===== config.mk =====
export PLATFORM = ihp-sg13g2
export DESIGN_NAME = frame_mem_arbiter
export DESIGN_NICKNAME = d
export VERILOG_FILES = /design/src/rtl/vga_pkg.sv /design/src/rtl/frame_mem_arbiter_rr_pick.sv /design/src/rtl/frame_mem_arbiter.sv
export SDC_FILE = /design/constraint.sdc
export NUM_CORES = 1
export LEC_CHECK = 0
export BUFFER_PORTS_ARGS = -buffer_cell sg13g2_buf_2
export CAP_MARGIN = 40
export CORE_UTILIZATION = 40
export CTS_BUF_LIST = sg13g2_buf_4
export DETAILED_ROUTE_END_ITERATION = 12
export HOLD_SLACK_MARGIN = 0.06
export PLACE_DENSITY = 0.76
export SETUP_SLACK_MARGIN = 0.15
export SLEW_MARGIN = 25
export SYNTH_ARGS = -nofsm -noshare
export SYNTH_HDL_FRONTEND = slang
export SYNTH_SLANG_ARGS = --single-unit

===== constraint.sdc =====
create_clock -name clk -period 2.2 [get_ports clk]
set_input_delay 0.11 -clock clk [delete_from_list [all_inputs] [get_ports clk]]
set_output_delay 0.11 -clock clk [all_outputs]
set_load 0.02 [all_outputs]

===== src/rtl/vga_pkg.sv =====
// Shared VGA frame-buffer constants, arbiter state encoding and small helpers.
package vga_pkg;

  localparam int unsigned PIX_W     = 12;   // 4R:4G:4B
  localparam int unsigned FB_W      = 320;
  localparam int unsigned FB_H      = 240;
  localparam int unsigned FB_ADDR_W = 17;   // ceil(log2(320*240))

  typedef enum logic [1:0] {
    ST_IDLE  = 2'd0,
    ST_WRITE = 2'd1,
    ST_HOLD  = 2'd2
  } arb_state_e;

  // One-hot (up to 8 ports) to binary index; zero when no bit is set.
  function automatic logic [2:0] oh2idx(input logic [7:0] oh);
    logic [2:0] idx;
    idx = '0;
    for (int i = 0; i < 8; i++) begin
      if (oh[i]) idx = 3'(i);
    end
    return idx;
  endfunction

endpackage


===== src/rtl/frame_mem_arbiter_rr_pick.sv =====
// Combinational round-robin first-one finder: searches req from ptr+1 upward, wrapping.
module rr_pick #(
  parameter int unsigned N     = 4,
  parameter int unsigned IDX_W = (N > 1) ? $clog2(N) : 1
) (
  input  logic [N-1:0]     req,
  input  logic [IDX_W-1:0] ptr,
  output logic [N-1:0]     pick,
  output logic             any
);

  logic             found;
  logic [IDX_W-1:0] idx;

  // Walk the N candidates starting just after ptr; the first requester wins.
  always_comb begin
    pick  = '0;
    found = 1'b0;
    idx   = '0;
    for (int unsigned k = 1; k <= N; k++) begin
      idx = IDX_W'((32'(ptr) + k) % N);
      if (!found && req[idx]) begin
        pick[idx] = 1'b1;
        found     = 1'b1;
      end
    end
  end

  assign any = |req;

endmodule


===== src/rtl/frame_mem_arbiter.sv =====
// Frame memory arbiter: scanout reads pre-empt everything, writers share the
// remaining cycles round-robin in bursts of at most BURST_LEN words.
module frame_mem_arbiter
  import vga_pkg::*;
#(
  parameter int unsigned NUM_REQ   = 4,
  parameter int unsigned ADDR_W    = FB_ADDR_W,
  parameter int unsigned DATA_W    = PIX_W,
  parameter int unsigned BURST_LEN = 4
) (
  input  logic                      clk,
  input  logic                      rst_n,
  input  logic                      scan_req,
  input  logic [ADDR_W-1:0]         scan_addr,
  output logic [DATA_W-1:0]         scan_data,
  output logic                      scan_valid,
  input  logic [NUM_REQ-1:0]        wr_req,
  input  logic [NUM_REQ*ADDR_W-1:0] wr_addr,
  input  logic [NUM_REQ*DATA_W-1:0] wr_data,
  output logic [NUM_REQ-1:0]        wr_gnt,
  output logic                      mem_we,
  output logic [ADDR_W-1:0]         mem_addr,
  output logic [DATA_W-1:0]         mem_wdata,
  input  logic [DATA_W-1:0]         mem_rdata
);

  localparam int unsigned IDX_W = $clog2(NUM_REQ);
  localparam int unsigned CNT_W = 4;

  arb_state_e       state_q, state_d;
  logic [IDX_W-1:0] own_q, own_d;
  logic [IDX_W-1:0] ptr_q, ptr_d;
  logic [CNT_W-1:0] cnt_q, cnt_d;

  logic               rd_p_q;
  logic               scan_valid_q;
  logic [DATA_W-1:0]  scan_data_q;
  logic [ADDR_W-1:0]  last_addr_q;
  logic [DATA_W-1:0]  last_wdata_q;

  logic [NUM_REQ-1:0] pick_idle, pick_own, gnt_c, gnt_act;
  logic               any_idle, any_own;
  logic [IDX_W-1:0]   pick_idle_idx, pick_own_idx, gnt_idx;

  // Fresh arbitration from the rotating pointer (used from IDLE).
  rr_pick #(.N(NUM_REQ), .IDX_W(IDX_W)) u_pick_idle (
    .req  (wr_req),
    .ptr  (ptr_q),
    .pick (pick_idle),
    .any  (any_idle)
  );

  // End-of-burst arbitration: pointer is the current owner, so a lone owner re-wins.
  rr_pick #(.N(NUM_REQ), .IDX_W(IDX_W)) u_pick_own (
    .req  (wr_req),
    .ptr  (own_q),
    .pick (pick_own),
    .any  (any_own)
  );

  assign pick_idle_idx = IDX_W'(oh2idx(8'(pick_idle)));
  assign pick_own_idx  = IDX_W'(oh2idx(8'(pick_own)));

  // Next-state and same-cycle grant decision.
  always_comb begin
    state_d = state_q;
    own_d   = own_q;
    ptr_d   = ptr_q;
    cnt_d   = cnt_q;
    gnt_c   = '0;
    if (scan_req) begin
      if (state_q == ST_WRITE) state_d = ST_HOLD;
    end else begin
      unique case (state_q)
        ST_IDLE: begin
          if (any_idle) begin
            gnt_c   = pick_idle;
            own_d   = pick_idle_idx;
            cnt_d   = CNT_W'(1);
            state_d = ST_WRITE;
          end
        end
        ST_WRITE, ST_HOLD: begin
          if ((state_q == ST_HOLD) && !wr_req[own_q]) begin
            state_d = ST_IDLE;
          end else if (wr_req[own_q] && (cnt_q != CNT_W'(BURST_LEN))) begin
            gnt_c[own_q] = 1'b1;
            cnt_d        = cnt_q + CNT_W'(1);
            state_d      = ST_WRITE;
          end else begin
            // Burst over: rotate past the owner and hand over without a bubble.
            ptr_d = own_q;
            if (any_own) begin
              gnt_c   = pick_own;
              own_d   = pick_own_idx;
              cnt_d   = CNT_W'(1);
              state_d = ST_WRITE;
            end else begin
              state_d = ST_IDLE;
            end
          end
        end
        default: state_d = ST_IDLE;
      endcase
    end
  end

  // Arbiter state register.
  always_ff @(posedge clk or negedge rst_n) begin
    if (!rst_n) begin
      state_q <= ST_IDLE;
      own_q   <= '0;
      ptr_q   <= IDX_W'(NUM_REQ - 1);
      cnt_q   <= '0;
    end else begin
      state_q <= state_d;
      own_q   <= own_d;
      ptr_q   <= ptr_d;
      cnt_q   <= cnt_d;
    end
  end

  // Memory port mux; reset kills any write in the same instant.
  assign gnt_act   = rst_n ? gnt_c : '0;
  assign gnt_idx   = IDX_W'(oh2idx(8'(gnt_act)));
  assign wr_gnt    = gnt_act;
  assign mem_we    = |gnt_act;
  assign mem_addr  = !rst_n   ? '0 :
                     scan_req ? scan_addr :
                     mem_we   ? wr_addr[32'(gnt_idx) * ADDR_W +: ADDR_W] :
                                last_addr_q;
  assign mem_wdata = !rst_n ? '0 :
                     mem_we ? wr_data[32'(gnt_idx) * DATA_W +: DATA_W] :
                              last_wdata_q;

  // Remember the last driven address/data so an idle port holds steady.
  always_ff @(posedge clk or negedge rst_n) begin
    if (!rst_n) begin
      last_addr_q  <= '0;
      last_wdata_q <= '0;
    end else begin
      last_addr_q  <= mem_addr;
      last_wdata_q <= mem_wdata;
    end
  end

  // Read return pipeline: track the RAM latency, then capture data.
  always_ff @(posedge clk or negedge rst_n) begin
    if (!rst_n) begin
      rd_p_q       <= 1'b0;
      scan_valid_q <= 1'b0;
      scan_data_q  <= '0;
    end else begin
      rd_p_q       <= scan_req;
      scan_valid_q <= rd_p_q;
      if (rd_p_q) scan_data_q <= mem_rdata;
    end
  end

  assign scan_valid = scan_valid_q;
  assign scan_data  = scan_data_q;

endmodule


Yosys cells after proc, flatten, opt, wreduce, memory -nomap -nowiden. Cells that the tools add are included.

Input bits: 152. Word-level logic and storage cells: 178. Output and inout bits: 47. Bits in registers: 53.

$lt $le $gt $ge: 18. Mux-type cells: 87. Equality and inequality tests: 9. Multiply operators: 2. Add/sub/neg operators: 9. Shift operators: 2. Bitwise logic cells: 9. Reduce and logical (&&, ||, !) cells: 33.

Operator list (number): $mux W4 (17); $shiftx A68 B8 Y17 (1); $mux W17 (3); $shiftx A48 B7 Y12 (1); $mux W1 (30); $lt A2 B3 Y1 const B (9); $mux W2 (13); $mux W12 (2); $or A4 B4 Y4 (6); $bmux W1 S2 (9); $demux W1 S2 (9); $ge A2 B1 Y1 const B (9); $logic_and A1 B1 Y1 (17); $pmux W4 S2 (2); $add A2 B1 Y2 const B (4); $add A2 B2 Y2 const B (4); $ne A2 B2 Y1 const B (4); $pmux W2 S2 (2); $reduce_or A4 Y1 (2); $logic_not A1 Y1 (7); $mul A2 B5 Y7 const B (1); $reduce_and A6 Y1 (1); $add A4 B1 Y4 const B (1); $mul A2 B2 Y4 const B (1); 12 further kinds (14).

Depth between registers and ports, before layout.
Depth after elaboration: 27. Mapped depth: 15.

Cells and area by module. A second synthesis with hierarchy kept.

Cells, all modules: 445. Area total of the unflattened synthesis: 6418.8 µm².

Modules (own cells, without submodules): frame_mem_arbiter (area each 6016.0 µm², sequential area each 2596.4 µm², cells each 397, times used 1); rr_pick (area each 201.4 µm², sequential area each 0.0 µm², cells each 24, times used 2).

Worst setup path after synthesis. OpenSTA, ideal clock, no wires.

Path kind: register to register. Start: reg own_q[0]. End: reg last_wdata_q[2]. Setup time: 207 ps. Data required time: 1993 ps. Data arrival time: 1692 ps. Buffers on the path: 4. Cell stages (with the launch flop): 15. Slack: 301 ps. Period minus slack after synthesis: 1899 ps. Cell sequence: dfrbpq_1 -> mux4_1 -> buf_8 -> o21ai_1 -> and3_1 -> a221oi_1 -> and3_1 -> buf_4 -> nand2b_1 -> buf_4 -> and2_1 -> buf_4 -> inv_2 -> nor2_1 -> nor3_1.

RTL lines: start, declared (line frame_mem_arbiter.sv:31) `logic [IDX_W-1:0] own_q, own_d;`; start signal, assigned (line frame_mem_arbiter.sv:117) `own_q <= own_d;`; parallel branches: the longest is 15 deep, another holds $lt A2 B3 Y1; $mux W4 * (line frame_mem_arbiter.sv:84) `if ((state_q == ST_HOLD) && !wr_req[own_q]) begin`; $pmux W4 S2 * (line frame_mem_arbiter.sv:74) `unique case (state_q)`; $mux W4 * (line frame_mem_arbiter.sv:71) `if (scan_req) begin`; $mux W4 * (line frame_mem_arbiter.sv:124) `assign gnt_act = rst_n ? gnt_c : '0;`; $reduce_or A4 Y1 * (line frame_mem_arbiter.sv:127) `assign mem_we = |gnt_act;`; named net mem_we (line frame_mem_arbiter.sv:21) `output logic mem_we,`; $mux W12 * (line frame_mem_arbiter.sv:133) `mem_we ? wr_data[32'(gnt_idx) * DATA_W +: DATA_W] :`; $mux W12 * (line frame_mem_arbiter.sv:132) `assign mem_wdata = !rst_n ? '0 :`; named net mem_wdata[2] (line frame_mem_arbiter.sv:23) `output logic [DATA_W-1:0] mem_wdata,`; end signal, assigned (line frame_mem_arbiter.sv:143) `last_wdata_q <= mem_wdata;`; end, declared (line frame_mem_arbiter.sv:39) `logic [DATA_W-1:0] last_wdata_q;`.

Mark *: on every way through the listed nets, which the timed path passes. The select of a mux whose other input is x is not followed. A chain may end at the register's enable or synchronous reset.

Worst setup path in the final report.
Start: reg own_q[0]. End: out mem_addr[8].

Longest elaborated chain between the ends: 27.

RTL lines: parallel branches: the longest is 15 deep, another holds $lt A2 B3 Y1; $mux W4 * (line frame_mem_arbiter.sv:84); $pmux W4 S2 * (line frame_mem_arbiter.sv:74); $mux W4 * (line frame_mem_arbiter.sv:71); $mux W4 * (line frame_mem_arbiter.sv:124); $mux W1 (line vga_pkg.sv:20) `if (oh[i]) idx = 3'(i);`; $mux W2 (2 in a row) (line vga_pkg.sv:20); $mul A2 B5 Y7 (line frame_mem_arbiter.sv:130) `mem_we ? wr_addr[32'(gnt_idx) * ADDR_W +: ADDR_W] :`; $shiftx A68 B8 Y17 (line frame_mem_arbiter.sv:130); $mux W17 * (line frame_mem_arbiter.sv:130); $mux W17 * (line frame_mem_arbiter.sv:129) `scan_req ? scan_addr :`; $mux W17 * (line frame_mem_arbiter.sv:128) `assign mem_addr = !rst_n ? '0 :`; end, declared (line frame_mem_arbiter.sv:22) `output logic [ADDR_W-1:0] mem_addr,`.

Mark *: on every way between the ends. The select of a mux whose other input is x is not followed.

==> summary.md <==
| Metric | Value |
|---|---|
| Vias in the first global route | `4,507` |
| Slew @ Worst Pin | `between 200 and 300 ps` |
| Synth warn | `1` |
| DRT Wirelength | `20.9 mm` |
| Number of core rows | `34` |
| Post-DRT Antenna Nets | `0` |
| Post-synthesis xor/xnor area fraction | `0%` |
| Post-synthesis instance area | `between 7000 and 8000 µm²` |
| Die X-Extent | `between 150 and 200 µm` |
| Sequential Area | `around 2600 µm²` |
| FF+latch count, synth | `53` |
| Via density | `5.89` |
| Post-DP HPWL | `~17 mm` |
| First-pass GRT wire length | `roughly 30 mm` |
| Setup TNS | `-4.97 ps` |
| Worst Setup End Kind | `output pin` |
| DIE HEIGHT | `168 µm` |
| Worst skew pair latency | `240 ps` |
| GP Congestion | `just over 0.6` |
| Max clock buf depth | `2` |
| Reg2reg setup slack | `280 ps` |
| Root buffer cell | `buf_4` |
| IO buf count | `198` |
| R2r endpoint | `last_addr_q[0]` |
| Fin crit share | `100%` |
| Post-route minimum period | `about 2200 ps` |
| Top area cells in the synthesized netlist | `dfrbpq_1, mux2_1, o21ai_1` |
| Synth cell types | `31` |
| Worst path required time | `2090 ps` |
| GRT Total Usage | `9.55%` |
| Clock slew at reported path FFs | `60 ps` |
| Final setup margin | `-4.97 ps` |
| Die footprint | `28,300 µm²` |
| Drt initial violations | `270` |
| Fin. max-slew vios | `0` |
| Seq/Total Area, Yosys | `a little over a third` |
| Crit path to | `mem_addr[8]` |
| RSZ-0062 raised after global routing | `yes` |
| Yosys top cell area share | `between 30% and 40%` |
| Grt ovf | `0` |
| I/O pins | `199` |
| Fill cells | `903` |
| Worst EP arrival | `2090 ps` |
| Multi-input combinational cell area | `4000 µm²` |
| Hold crit path type | `primary input to flip-flop` |
| Avg Cell Area, Syn | `approximately 15 µm²` |
| Area leader, netlist | `dfrbpq_1` |
| Core ar. | `17,000 µm²` |
| Max-Cap Viols | `0` |
| CTS HTree Levels | `3` |
| Initial Util | `41.7%` |
| Origin of the worst setup path | `own_q[0]` |
| Syn Inst Count | `464` |
| Metal4 WL post-DR | `between 800 and 900 µm` |
| Most frequent cells in the layout | `buf_2, buf_1, mux2_1, dfrbpq_1, o21ai_1` |
| Simple logic cell fraction of the synthesized area | `19.9%` |
| Fin nets | `891` |
| Gate power share | `49.6%` |
| Final Hold Fails | `0` |
| Crit path kind | `flip-flop to output pin` |
| Slew HR | `roughly 89%` |
| PwrDens | `roughly 410 nW/µm²` |
| Final setup vio count | `1` |
| Mux share of post-synthesis cell area | `approximately 17%` |
| TritonCTS buffer count | `9` |
| DRC Markers | `0` |
| Pre-CTS WS | `73.5 ps` |
| Sequential share of power | `41.4%` |
| Pins over their fanout limit | `0` |
| Largest net degree at the start of global routing | `9` |
| NetSw | `1.25 mW` |
| Clock sinks | `53` |
| Wire length on Metal2 | `~10 mm` |
| RR Startpoint | `own_q[0]` |
| Violated checks | `setup timing` |
| Net Sw Frac | `between 30% and 40%` |
| FF-to-FF path depth | `12` |
| TritonCTS clock tree | `done` |
| Well Taps | `0` |
| Setup Skew | `12.4 ps` |
| Status | `finished with violations` |
| Internal | `2.79 mW` |
| WL/cell | `approximately 28 µm` |
| Largest family of logic cells by synthesized area | `simple AND/OR/NAND/NOR gates` |
| Leak | `522 nW` |
| Area grow syn2layout | `40.1%` |
| Compound-Gate Fraction of Synth Area | `17.5%` |
| Fmax | `0.454 GHz` |
| Initial antenna violation count | `0` |
| Worst-path fanout max | `7` |
| Peak supply drop | `0.0176 V` |
| CP startpoint kind | `flip-flop` |
| Via Count | `4,355` |
| Clock power frac | `approximately 9%` |
| Commonest non-fill, non-tap cell in the layout | `buf_2` |
| Share of cells above drive strength 1 | `38.1%` |
| First-pass DRT Iterations | `4` |
| Mapped Nets | `~620` |
| Routed wl Metal3 | `between 9 and 10 mm` |
| N_diodes | `0` |
## cells by family (layout without fill, tap and decap cells)
logic type / Yosys count / count (layout)
buffers and inverters: 64 / 340
multiplexers: 64 / 64
flip-flops: 53 / 53
AND/OR/NAND/NOR: 162 / 162
AO/OA/AOI/OAI: 121 / 121
## critical path, stage by stage, from the launching register on
cell and delay, ps:
dfrbpq_2 220, buf_8 80, mux4_1 220, o21ai_1 130, a22oi_1 160, nand4_1 190
and2_2 170, buf_8 100, buf_16 80, buf_16 70, a21o_1 120, a22oi_1 120
a21oi_2 110, buf_8 100
## Yosys cell counts
| library cell | count |
|---|---|
| buf_1 | 17 |
| nand3b_1 | 2 |
| inv_1 | 21 |
| nor2_1 | 41 |
| nand4_1 | 8 |
| a22oi_1 | 14 |
| nand2b_2 | 1 |
| nor3_1 | 15 |
| o21ai_1 | 43 |
| nor4_1 | 3 |
| buf_4 | 15 |
| a21oi_1 | 35 |
| a21o_1 | 20 |
| dfrbpq_1 | 53 |
| inv_2 | 1 |
| and2_1 | 18 |
| nand2_1 | 21 |
| nor2b_1 | 5 |
| buf_8 | 5 |
| buf_2 | 4 |
| mux4_1 | 1 |
| buf_16 | 1 |
| and3_1 | 2 |
| nor2_2 | 1 |
| or3_1 | 2 |
| mux2_1 | 63 |
| nor2b_2 | 1 |
| nand3_1 | 10 |
| or2_1 | 7 |
| nand2b_1 | 25 |
| a221oi_1 | 9 |
## per-layer routing
layer   GRT usage [%]  vias to the layer above  share of wire [%]
Metal2           23.2                     1993                 49
Metal3           15.6                      142                 46
Metal1              -                     2220                  -
Metal4          0.193                        0                4.3
Metal5              0                        -                  0
## state kept, by name, indices dropped and copies added, names as in the netlist
register	cells
last_addr_q	17
scan_data	12
state_q	2
cnt_q	4
scan_valid	1
last_wdata_q	12
ptr_q	2
own_q	2
rd_p_q	1
## power by group through the flow
| stage | clock network [mW] | registers, mW | logic, mW |
|---|---|---|---|
| 6_report | 0.364 | 1.67 | 2.00 |
| 5_1_grt | 0.408 | 1.69 | 2.15 |
| 4_1_cts | 0.371 | 1.67 | 1.77 |
| 3_5_place_dp | 0 | 1.69 | 1.53 |
| 3_3_place_gp | 0 | 1.68 | 1.50 |
| 2_1_floorplan | 0 | 1.65 | 1.18 |
## through the flow
stage	instances	util [%]	hold slack (ps)	power, mW	area, µm²
detailed placement	671	51.3	297	3.22	8740
global route	740	58.4	63.2	4.25	9940
global placement	671	51.3	295	3.18	8740
finish	740	58.4	73.8	4.04	9940
CTS	711	55.4	66.7	3.81	9430
floorplan	464	-	142	2.83	7090
## timing repair
| action | 4_1_cts | 5_1_grt |
|---|---|---|
| hold buffers | 4 | 6 |
| endpoints found under the hold margin | 4 | 6 |
| endpoints found under the setup margin | 32 | 30 |
| gates resized for setup | 47 | 41 |
| setup buffers | 24 | 23 |
| pin swaps | 15 | 36 |
## worst min path at each step
stage                          startpoint              end  slack [ps]  cells past startpoint
after global routing         mem_rdata[1]     scan_data[1]          60                      2
after CTS                    mem_rdata[1]     scan_data[1]          70                      2
after global placement    last_wdata_q[3]  last_wdata_q[3]         290                      2
after detailed placement  last_wdata_q[3]  last_wdata_q[3]         300                      2
final                        mem_rdata[1]     scan_data[1]          70                      2
after floorplan                  scan_req           rd_p_q         140                      0
## layout make-up
type / instances / area share (%)
multi-input cells: 347 / 40.2
repair buffers: 306 / 30.9
flip-flops and latches: 53 / 26.2
clock buffers: 9 / 1.31
inverters: 22 / 1.28
clock inverters: 3 / 0.164
Note: power is estimated with default switching activity, not from simulation.
